### config.mk
export PLATFORM = ihp-sg13g2
export DESIGN_NAME = pulse_bank
export DESIGN_NICKNAME = d
export VERILOG_FILES = /design/src/rtl/pulse_bank.sv
export SDC_FILE = /design/constraint.sdc
export NUM_CORES = 1
export LEC_CHECK = 0
export ABC_CLOCK_PERIOD_IN_PS = 1900
export BUFFER_PORTS_ARGS = -buffer_cell sg13g2_buf_2
export CORE_UTILIZATION = 60
export CTS_BUF_LIST = sg13g2_buf_4 sg13g2_buf_8
export DETAILED_ROUTE_END_ITERATION = 8
export PLACE_DENSITY = 0.85
export SLEW_MARGIN = 20
export SYNTH_ARGS = -nofsm -noshare
export SYNTH_HDL_FRONTEND = slang
export SYNTH_SLANG_ARGS = --single-unit
### constraint.sdc
create_clock -name clk -period 1.9 [get_ports clk]
set_input_delay 0.19 -clock clk [delete_from_list [all_inputs] [get_ports clk]]
set_output_delay 0.19 -clock clk [all_outputs]
set_load 0.005 [all_outputs]
### src/rtl/pulse_bank.sv
// Bank of independent pulse channels driven by a shared quarter/half-frame sequencer.
// Each channel has a duty sequencer, length counter and decay envelope; volumes are summed.
module pulse_bank #(
  parameter int NUM_CH  = 4,
  parameter int TIMER_W = 11,
  parameter int QFR_DIV = 20,
  localparam int AW    = $clog2(NUM_CH) + 2,
  localparam int OUT_W = 4 + $clog2(NUM_CH)
) (
  input  logic                clk,
  input  logic                rst_n,
  input  logic                wr_en,
  input  logic [AW-1:0]       wr_addr,
  input  logic [7:0]          wr_data,
  output logic [4*NUM_CH-1:0] ch_out,
  output logic [OUT_W-1:0]    mix_out,
  output logic                qfr_tick,
  output logic                hfr_tick
);

  localparam int DIV_W = (QFR_DIV > 1) ? $clog2(QFR_DIV) : 1;

  logic [DIV_W-1:0] div_reg;
  logic             hfr_phase_reg;
  logic             qfr_tick_reg;
  logic             hfr_tick_reg;

  always_ff @(posedge clk or negedge rst_n) begin
    if (!rst_n) begin
      div_reg       <= '0;
      hfr_phase_reg <= 1'b0;
      qfr_tick_reg  <= 1'b0;
      hfr_tick_reg  <= 1'b0;
    end else if (div_reg == DIV_W'(QFR_DIV - 1)) begin
      // Half-frame rides on every second quarter-frame, starting with the second.
      div_reg       <= '0;
      qfr_tick_reg  <= 1'b1;
      hfr_tick_reg  <= hfr_phase_reg;
      hfr_phase_reg <= ~hfr_phase_reg;
    end else begin
      div_reg       <= div_reg + DIV_W'(1);
      qfr_tick_reg  <= 1'b0;
      hfr_tick_reg  <= 1'b0;
    end
  end

  assign qfr_tick = qfr_tick_reg;
  assign hfr_tick = hfr_tick_reg;

  logic [AW-1:0] wr_ch;
  logic [3:0]    ch_vol [NUM_CH];

  assign wr_ch = wr_addr >> 2;

  for (genvar gi = 0; gi < NUM_CH; gi++) begin : g_ch
    logic [7:0]         bank_reg [4];
    logic [TIMER_W-1:0] timer_reg;
    logic [2:0]         step_reg;
    logic [6:0]         length_reg;
    logic               start_reg;
    logic [3:0]         decay_reg;
    logic [3:0]         env_div_reg;

    logic               wr_hit;
    logic               wr_len;
    logic [1:0]         duty;
    logic               halt_loop;
    logic               const_vol;
    logic [3:0]         vol;
    logic               enable;
    logic [TIMER_W-1:0] period;
    logic [7:0]         duty_pat;
    logic               seq_bit;
    logic               unused_bits;

    assign wr_hit      = wr_en && (wr_ch == AW'(gi));
    assign wr_len      = wr_hit && (wr_addr[1:0] == 2'd3);
    assign duty        = bank_reg[0][7:6];
    assign halt_loop   = bank_reg[0][5];
    assign const_vol   = bank_reg[0][4];
    assign vol         = bank_reg[0][3:0];
    assign enable      = bank_reg[1][0];
    assign period      = {bank_reg[3][TIMER_W-9:0], bank_reg[2]};
    assign unused_bits = ^bank_reg[1][7:1];

    // Bit n of the pattern is the output of sequencer step n.
    always_comb begin
      duty_pat = 8'b0000_0010;
      case (duty)
        2'd0: duty_pat = 8'b0000_0010;
        2'd1: duty_pat = 8'b0000_0110;
        2'd2: duty_pat = 8'b0001_1110;
        2'd3: duty_pat = 8'b1111_1001;
        default: duty_pat = 8'b0000_0010;
      endcase
    end

    assign seq_bit = duty_pat[step_reg];

    assign ch_vol[gi] = (enable && (length_reg != 7'd0) && (period >= TIMER_W'(8)) && seq_bit)
                        ? (const_vol ? vol : decay_reg) : 4'd0;

    always_ff @(posedge clk or negedge rst_n) begin
      if (!rst_n) begin
        for (int i = 0; i < 4; i++) begin
          bank_reg[i] <= '0;
        end
        timer_reg   <= '0;
        step_reg    <= '0;
        length_reg  <= '0;
        start_reg   <= 1'b0;
        decay_reg   <= '0;
        env_div_reg <= '0;
      end else begin
        if (wr_hit) begin
          bank_reg[wr_addr[1:0]] <= wr_data;
        end

        // Reload reads the period before any write landing on this edge.
        if (timer_reg == '0) begin
          timer_reg <= period;
          step_reg  <= step_reg + 3'd1;
        end else begin
          timer_reg <= timer_reg - TIMER_W'(1);
        end

        if (wr_len) begin
          step_reg   <= 3'd0;
          length_reg <= {1'b0, wr_data[7:3], 1'b0} + 7'd2;
        end else if (hfr_tick_reg && (length_reg != 7'd0) && !halt_loop) begin
          length_reg <= length_reg - 7'd1;
        end

        if (qfr_tick_reg) begin
          if (start_reg) begin
            decay_reg   <= 4'd15;
            env_div_reg <= vol;
            start_reg   <= 1'b0;
          end else if (env_div_reg == 4'd0) begin
            env_div_reg <= vol;
            if (decay_reg != 4'd0) begin
              decay_reg <= decay_reg - 4'd1;
            end else if (halt_loop) begin
              decay_reg <= 4'd15;
            end
          end else begin
            env_div_reg <= env_div_reg - 4'd1;
          end
        end

        if (wr_len) begin
          start_reg <= 1'b1;
        end
      end
    end
  end

  logic [4*NUM_CH-1:0] ch_out_next;
  logic [4*NUM_CH-1:0] ch_out_reg;
  logic [OUT_W-1:0]    mix_next;
  logic [OUT_W-1:0]    mix_out_reg;

  always_comb begin
    ch_out_next = '0;
    mix_next    = '0;
    for (int i = 0; i < NUM_CH; i++) begin
      ch_out_next[4*i +: 4] = ch_vol[i];
      mix_next              = mix_next + OUT_W'(ch_vol[i]);
    end
  end

  always_ff @(posedge clk or negedge rst_n) begin
    if (!rst_n) begin
      ch_out_reg  <= '0;
      mix_out_reg <= '0;
    end else begin
      ch_out_reg  <= ch_out_next;
      mix_out_reg <= mix_next;
    end
  end

  assign ch_out  = ch_out_reg;
  assign mix_out = mix_out_reg;

endmodule
# Word-level counts from Yosys, hierarchy flattened

Index checks and enable logic that the tools add are counted.

Output and inout bits: 24
Word-level logic and storage cells: 256
Register bits after elaboration: 278
Input bits: 15

Mux-type cells: 78
Bitwise gates (word level): 2
Order comparisons: 10
Reduce and logical (&&, ||, !) cells: 78
Add/subtract/negate cells: 25
Equality and inequality tests: 17

Operator list:

| cell                                                                         | number |
|---|---|
| 32-bit bitwise mux                                                           | 4 |
| 4-bit two-way mux                                                            | 32 |
| 8-bit case mux with 4 select lines                                           | 4 |
| 7-bit two-way mux                                                            | 8 |
| 11-bit by 4-bit >= comparator with 1-bit output, second input constant       | 4 |
| 11-bit logical NOT                                                           | 4 |
| 11-bit two-way mux                                                           | 4 |
| 11-bit by 1-bit subtractor with 11-bit output, second input constant         | 4 |
| 2-bit nonzero test                                                           | 16 |
| 4-bit by 1-bit subtractor with 4-bit output, second input constant           | 8 |
| 1-bit logical AND                                                            | 29 |
| 7-bit nonzero test                                                           | 4 |
| 7-bit by 1-bit subtractor with 7-bit output, second input constant           | 4 |
| 3-bit two-way mux                                                            | 8 |
| 2-bit == test, second input constant                                         | 11 |
| 4-bit logical NOT                                                            | 5 |
| 8-bit demux with 2-bit select                                                | 1 |
| 3-bit by 4-bit less-than comparator with 1-bit output, second input constant | 4 |
| 4-bit nonzero test                                                           | 4 |
| 3-bit by 1-bit adder with 3-bit output, second input constant                | 4 |
| 1-bit binary-select mux with 3-bit select                                    | 4 |
| 3-bit AND reduction                                                          | 4 |
| 3-bit nonzero test                                                           | 4 |
| 1-bit two-way mux                                                            | 11 |
| 15 further kinds                                                             | 25 |

# Logic depth before layout (Yosys ltp)

Gate-level depths: netlist of run 1.

Depth in word-level cells: 9
Depth in mapped cells: 14
Gate-level depth less buffers: 11

# Least setup slack after synthesis of run 1

No wires, ideal clock.

Path kind: reg2reg
Start point: reg g_ch[1].step_reg[0]
End point: reg mix_out_reg[4], in the netlist mix_out[4]
Arrival time: 1.643 ns
Stages on the path, launching flop included: 14
Period minus slack after synthesis: 1.769 ns
Required time: 1.774 ns
Slack: 0.131 ns
Path buffers: 2
Setup time: 0.126 ns
Cell sequence: dfrbpq_1 buf_8 a21o_1 a22oi_1 nand2b_2 a221oi_1 buf_4 a21oi_1 a221oi_1 xor2_1 o21ai_1 nand3_1 a21oi_2 xnor2_1

Word-level cells in the longest chain between the ends: 7

Ends and longest elaborated chain:

| what                                      | RTL line | text |
|---|---|---|
| start, declared                           | 58       | `logic [2:0] step_reg;` |
| start signal, assigned                    | 122      | `step_reg <= step_reg + 3'd1;` |
| 1-bit binary-select mux with 3-bit select | 98       | `assign seq_bit = duty_pat[step_reg];` |
| 1-bit two-way mux (implied by the code)   | 98       |  |
| 1-bit logical AND                         | 100      | `assign ch_vol[gi] = (enable && (length_reg != 7'd0) && (period >= TIMER_W'(8)) && seq_bit)` |
| 4-bit two-way mux                         | 101      | `? (const_vol ? vol : decay_reg) : 4'd0;` |
| via ch_out_next[5]                        | 158      | `logic [4*NUM_CH-1:0] ch_out_next;` |
| 4-bit by 4-bit adder with 5-bit output    | 168      | `mix_next = mix_next + OUT_W'(ch_vol[i]);` |
| 5-bit by 4-bit adder with 6-bit output    | 168      |  |
| 6-bit by 4-bit adder with 6-bit output    | 168      |  |
| via mix_next[4]                           | 160      | `logic [OUT_W-1:0] mix_next;` |
| end signal, assigned                      | 178      | `mix_out_reg <= mix_next;` |
| end, declared                             | 161      | `logic [OUT_W-1:0] mix_out_reg;` |

The timed path passes the listed nets, and every way through them passes these cells. The select of a mux whose other input is x is not followed.
A chain may end at the register's enable or synchronous reset.

# Worst setup path after layout of run 1

Start point: reg g_ch[2].step_reg[0]
End point: reg mix_out_reg[4], in the netlist mix_out[4]

Word-level cells in the longest chain between the ends: 6

Ends and longest elaborated chain:

| what                                      | RTL line |
|---|---|
| start, declared                           | 58 |
| start signal, assigned                    | 122 |
| 1-bit binary-select mux with 3-bit select | 98 |
| 1-bit two-way mux (implied by the code)   | 98 |
| 1-bit logical AND                         | 100 |
| 4-bit two-way mux                         | 101 |
| 5-bit by 4-bit adder with 6-bit output    | 168 |
| 6-bit by 4-bit adder with 6-bit output    | 168 |
| via mix_next[4]                           | 160 |

The timed path passes the listed nets, and every way through them passes these cells. The select of a mux whose other input is x is not followed.

==> impl_metrics.env, run 1 <==
export IMPL_wl_metal3_mm=14.6
export IMPL_power_density_nw_per_um2=588
export IMPL_route_detailed_drc=0
export IMPL_yosys_top_cells_count="dfrbpq_1 (230), o21ai_1 (140), nand2_1 (103)"
export IMPL_synth_cell_types=36
export IMPL_cts_hold_buf=0
export IMPL_max_clock_path_buffers=3
export IMPL_cts_made_buffers=38
export IMPL_synth_area_sq_um=20200
export IMPL_rows=48
export IMPL_cts_tree="built"
export IMPL_finalHoldViolCount=0
export IMPL_diodes=0
export IMPL_n_tap_cell=0
export IMPL_synth_ff_latch_count=230
export IMPL_max_slew_worst_pin_slew_ns=0.432
export IMPL_place_area_sq_um=20800
export IMPL_fin_crit_ns=1.96
export IMPL_ys_seq_area_frac=0.558
export IMPL_fin_ws_ns=-0.0573
export IMPL_die_h_um=218
export IMPL_final_setup_viol_count=3
export IMPL_num_io_pins=39
export IMPL_violations="setup timing"
export IMPL_dr_total_vias=8449
export IMPL_max_cap_viol_count=0
export IMPL_routed_wl_mm=33.7
export IMPL_tns_ns=-0.120
export IMPL_dr_pass1_iters=5
export IMPL_yosys_area_top_type="dfrbpq_1"
export IMPL_ir_drop_v=0.00800
export IMPL_dp_hpwl_mm=25.0
export IMPL_design_area_sq_um=21900
export IMPL_die_area_sq_um=47700
export IMPL_rsz0062_at_grt="true"
export IMPL_crit_required_ns=2.04
export IMPL_dieWidth_um=218
export IMPL_grt_pass1_wl_mm=53.7
export IMPL_postSynthAreaPerCell_sq_um=17.7
export IMPL_synth_top_cell_area_share=0.558
export IMPL_core_area_sq_um=33200
export IMPL_grt_pass1_vias=8233
export IMPL_drtAntennaViolNets=0
export IMPL_synth_fp_nets=1157
export IMPL_clkLatencyLatePin_ns=0.27
export IMPL_h_tree_depth=3
export IMPL_largest_reg_flops=80
export IMPL_crit_fanout=6
export IMPL_grtUsageTotal=0.0933
export IMPL_synth_ff_type="dfrbpq_1"
export IMPL_grt_max_degree=9
export IMPL_syn_inst=1142
export IMPL_start_kind="flip-flop"
export IMPL_clock_sinks=230
export IMPL_nets=1286
export IMPL_drive_above_1_share=0.0974
export IMPL_maxSlewHeadroom=0.828
export IMPL_final_cells=1273
export IMPL_yosysMostFrequentCell="dfrbpq_1"
export IMPL_fin_util=0.661
export IMPL_antenna_found_initial=0
export IMPL_dr_wl_metal4_mm=1.46
export IMPL_leakagePower_nw=849
export IMPL_wl_metal2_mm=17.7
export IMPL_clkSlewWorstSetupHoldPaths_ns=0.03
export IMPL_synth_warnings=1
export IMPL_vias_per_cell=6.64
export IMPL_portBuffers=38
export IMPL_clock_fmax_mhz=511
export IMPL_endpoint_kind="flip-flop"
export IMPL_dp_cells=1216
export IMPL_drv_fanout=0
export IMPL_arrival_ns=2.10
export IMPL_path_class="flip-flop to flip-flop"
export IMPL_min_period_over_period=1.03
export IMPL_first_iter_violations=473
export IMPL_hold_path_class="input pin to flip-flop"
export IMPL_grt_overflow=0
export IMPL_synth_area_leaders="dfrbpq_1 (56%), o21ai_1 (6.3%), mux2_1 (4.6%)"
export IMPL_place_congestion=0.497
export IMPL_status="finished, violations left"
export IMPL_root_buffer="buf_8"
export IMPL_drt_wirelength_per_cell_um=26.5
export IMPL_initial_core_util=0.609
export IMPL_syn_to_final_growth_pct=8.53
export IMPL_skew_ns=0.00640
export IMPL_drv_slew=0
## area by class of cell
| class | instances | area, sq um |
|---|---|---|
| Clock buffer | 41 | 967 |
| Clock inverter | 1 | 7.26 |
| Fill cell | 1501 | 11300 |
| Inverter | 66 | 365 |
| Multi-Input combinational cell | 764 | 7910 |
| Sequential cell | 230 | 11300 |
| Timing Repair Buffer | 171 | 1400 |
## final timing paths
kind,from,cells past startpoint,slack [ns],endpoint
worst max-delay path,g_ch[2].step_reg[0],13,-0.06,mix_out[4]
worst min-delay path,wr_data[0],3,0.18,g_ch[1].bank_reg[8]
worst max register to register,g_ch[2].step_reg[0],13,-0.06,mix_out[4]
worst min register to register,hfr_phase_reg,1,0.28,hfr_phase_reg
max in group asynchronous,rst_n,4,1.02,g_ch[1].timer_reg[6]
min in group asynchronous,rst_n,2,0.35,g_ch[2].bank_reg[12]
## layout by cell type, fill, tap and decap left out, drive strengths merged
cell type,instances
a221oi,11
and4,1
and3,1
a21oi,73
buf,212
and2,8
or3,6
nand2b,45
or4,6
nor2,62
xor2,26
a21o,19
nor3,36
or2,21
nand3b,13
xnor2,41
nor2b,33
mux2,52
o21ai,140
nor4,18
dfrbpq,230
nand2,103
nand4,2
inv,67
a22oi,19
nand3,28
## worst max-delay path, cell delays in order, from the launching register on
cell and delay (ns):
dfrbpq_1 0.25, nor2_2 0.06, a21oi_1 0.08, nand3b_1 0.17
a221oi_1 0.21, buf_2 0.13, o21ai_1 0.06, a221oi_1 0.21
xor2_1 0.16, buf_2 0.12, o21ai_1 0.04, nand3_1 0.12
a21oi_2 0.11, xnor2_1 0.11
## report_power, final
part | internal (mW) | switching [mW]
clock | 1.59 | 1.17
sequential | 7.90 | 0.520
combinational | 0.853 | 0.852
## timing repair
action	CTS	global route
gates resized for setup	5	4
setup endpoints to repair	3	4
pin swaps	6	12
setup buffers	5	10
## metrics by stage
stage / hold slack, ns / power [mW] / worst slack, ns
finish: 0.175 / 12.9 / -0.0573
detailed placement: 0.272 / 10.1 / -0.0540
CTS: 0.146 / 12.9 / -0.0626
floorplan: 0.255 / 9.54 / 0.131
global route: 0.152 / 13.3 / -0.164
global placement: 0.264 / 9.99 / 0.0797
## cell families (layout without fill, tap and decap cells)
| logic type | count (synthesis) | after routing | synth area share |
|---|---|---|---|
| AOI/OAI and AO/OA | 262 | 262 | 0.127 |
| xor gates and xnor gates | 67 | 67 | 0.0482 |
| buffers and inverters | 148 | 279 | 0.0516 |
| DFF | 230 | 230 | 0.558 |
| muxes | 52 | 52 | 0.0468 |
| and+or+nand+nor | 383 | 383 | 0.169 |
## layer usage
layer | part of all wire | global-route usage
Metal4 | 0.043 | 0.00240
Metal2 | 0.52 | 0.238
Metal5 | 0 | 0
Metal3 | 0.43 | 0.143
No activity file was read; power rests on OpenSTA's default activity.
==> run 2, diff against run 1 <==
==> config.mk (replaced) <==
export PLATFORM = ihp-sg13g2
export DESIGN_NAME = pulse_bank
export DESIGN_NICKNAME = d
export VERILOG_FILES = /design/src/rtl/pulse_bank.sv
export SDC_FILE = /design/constraint.sdc
export NUM_CORES = 1
export LEC_CHECK = 0
export ABC_CLOCK_PERIOD_IN_PS = 1800
export BUFFER_PORTS_ARGS = -buffer_cell sg13g2_buf_2
export CORE_UTILIZATION = 56
export CTS_BUF_LIST = sg13g2_buf_4 sg13g2_buf_8
export DETAILED_ROUTE_END_ITERATION = 8
export PLACE_DENSITY = 0.83
export SYNTH_ARGS = -nofsm -noshare
export SYNTH_HDL_FRONTEND = slang
export SYNTH_SLANG_ARGS = --single-unit
==> constraint.sdc (replaced) <==
create_clock -name clk -period 1.8 [get_ports clk]
set_input_delay 0.18 -clock clk [delete_from_list [all_inputs] [get_ports clk]]
set_output_delay 0.18 -clock clk [all_outputs]
set_load 0.005 [all_outputs]
==> run 2 against run 1 <==
Net effect: the flow still finishes with violations (setup timing); global-route usage fell by 0.48 points; cell count rose by 3.3%; sequential share of layout area fell by 0.81 points; largest power group unchanged; critical endpoint unchanged; sequential cell count did not move; hold slack got worse by 0.046 ns; routed wire length rose by 0.59%.
==> impl_metrics.env, run 2 (synthesis gave the netlist of run 1 again) <==
export IMPL_status="finished, violations left"
export IMPL_violations="setup timing"
export IMPL_grt_overflow=0
export IMPL_initial_core_util=0.575
export IMPL_grtUsageTotal=0.0885
export IMPL_fin_crit_ns=1.91
export IMPL_route_detailed_drc=0
export IMPL_wl_metal3_mm=14.3
export IMPL_crit_end="mix_out[4]"
export IMPL_path_class="flip-flop to flip-flop"
export IMPL_die_h_um=225
export IMPL_final_setup_viol_count=4
export IMPL_syn_to_final_growth_pct=10.3
export IMPL_dr_wl_metal4_um=943
export IMPL_power_density_nw_per_um2=616
export IMPL_vias_per_cell=6.45
export IMPL_drv_slew=0
export IMPL_largest_reg_flops=80
export IMPL_rr_startpoint="g_ch[1].length_reg[5]"
export IMPL_reg2reg_slack_ns=-0.11
export IMPL_h_tree_depth=3
export IMPL_rows=49
export IMPL_drt_wirelength_per_cell_um=25.8
export IMPL_max_slew_worst_pin_slew_ns=0.356
export IMPL_first_iter_violations=464
export IMPL_ir_drop_v=0.0169
export IMPL_max_cap_viol_count=0
export IMPL_routed_wl_mm=33.9
export IMPL_grt_pass1_vias=8457
export IMPL_mostFrequentLayoutCell="dfrbpq_1"
export IMPL_final_cell_mix="dfrbpq_1 (226), buf_1 (152), o21ai_1 (140)"
export IMPL_die_area_sq_um=50600
export IMPL_startpoint="g_ch[1].length_reg[5]"
export IMPL_final_cells=1315
export IMPL_leakagePower_nw=947
export IMPL_r2r_end="mix_out[4]"
export IMPL_skew_ns=0.0111
export IMPL_start_kind="flip-flop"
export IMPL_dp_hpwl_mm=25.4
export IMPL_arrival_ns=2.06
export IMPL_clock_sinks=230
export IMPL_nets=1328
export IMPL_antenna_found_initial=0
export IMPL_diodes=0
export IMPL_endpoint_kind="flip-flop"
export IMPL_clock_fmax_mhz=523
export IMPL_maxSlewHeadroom=0.858
export IMPL_cts_tree="built"
export IMPL_dr_total_vias=8486
export IMPL_portBuffers=38
export IMPL_root_buffer="buf_8"
export IMPL_dieWidth_um=225
export IMPL_hold_path_class="input pin to flip-flop"
export IMPL_clkLatencyLatePin_ns=0.28
export IMPL_place_ws_ns=-0.109
export IMPL_worstRegToRegCells=14
export IMPL_top_layer="Metal5"
export IMPL_clkSlewWorstSetupHoldPaths_ns=0.03
export IMPL_num_io_pins=39
export IMPL_n_tap_cell=0
export IMPL_dp_cells=1252
export IMPL_drv_fanout=0
export IMPL_finalHoldViolCount=0
export IMPL_crit_required_ns=1.95
export IMPL_drtAntennaViolNets=0
export IMPL_crit_fanout=3
export IMPL_cts_made_buffers=38
export IMPL_core_area_sq_um=35100
export IMPL_rsz0062_at_grt="true"
export IMPL_max_clock_path_buffers=3
export IMPL_dr_pass1_iters=4
export IMPL_drive_above_1_share=0.106
export IMPL_wl_metal2_mm=18.7
export IMPL_grt_max_degree=9
export IMPL_min_period_over_period=1.06
export IMPL_fin_ws_ns=-0.111
export IMPL_place_congestion=0.471
export IMPL_grt_pass1_wl_mm=54.5
## run 2: changes by cell type in the layout (fill, tap and decap cells not counted), moves of 2 or more
cell / previous run / this run
buf_2: 50 / 56
nor2b_2: 0 / 6
nor2b_1: 33 / 27
nor3_2: 3 / 5
nor3_1: 33 / 31
buf_1: 116 / 152
## run 2: layer usage
metal   global-route usage  up-vias
Metal1                   -     4398
Metal2               0.228     3888
Metal3               0.136      196
Metal4                   0        4
Metal5                   0        -
## run 2: area by class of cell
cell class,instances,area (sq um)
clock buffers,41,967
clock inverters,1,7.26
fillers,1653,12800
inverters,66,361
multi-input cells,764,7950
flip-flops and latches,230,11300
repair buffers,213,1720
## run 2: timing repair
item / 4_1_cts / 5_1_grt
setup buffers: 10 / 12
pin swaps: 12 / 6
endpoints found under the setup margin: 4 / 45
hold buffers: 0 / 0
gates resized for setup: 10 / 11
endpoints found under the hold margin: 0 / 0
cloned: 0 / 0
## run 2: power by group
group	internal, mW	total (mW)	switching (mW)
clock network	1.68	2.95	1.27
logic	0.952	1.90	0.949
registers	8.34	8.87	0.524
## run 2: worst min-delay path by stage
| stage | cells after the start | endpoint | start |
|---|---|---|---|
| 6_report | 3 | g_ch[2].bank_reg[8] | wr_data[0] |
| 4_1_cts | 3 | g_ch[2].bank_reg[8] | wr_data[0] |
| 3_3_place_gp | 1 | hfr_phase_reg | hfr_phase_reg |
| 3_5_place_dp | 1 | hfr_tick | hfr_phase_reg |
| 2_1_floorplan | 1 | hfr_phase_reg | hfr_phase_reg |
| 5_1_grt | 3 | g_ch[2].bank_reg[8] | wr_data[0] |
## run 2: critical path, stage by stage (launching register included)
cell and delay (ns):
dfrbpq_2 0.19, nor4_2 0.17, nand3b_1 0.15, nand3_1 0.12, buf_2 0.11, a221oi_1 0.04
buf_2 0.11, buf_1 0.09, o21ai_1 0.12, nand2_2 0.09, xor2_1 0.12, xnor2_1 0.17
nand2b_1 0.11, a21oi_2 0.10, xnor2_1 0.10
## run 2: metrics by stage
step / utilization / setup TNS [ns] / power, mW / hold slack [ns] / area [sq um]
2_1_floorplan: - / 0 / 10.1 / 0.255 / 20200
3_3_place_gp: 0.600 / -0.122 / 10.6 / 0.264 / 21100
3_5_place_dp: 0.600 / -0.292 / 10.7 / 0.273 / 21100
4_1_cts: 0.631 / -0.0594 / 13.7 / 0.109 / 22200
5_1_grt: 0.634 / -1.04 / 14.2 / 0.111 / 22300
6_report: 0.634 / -0.337 / 13.7 / 0.129 / 22300
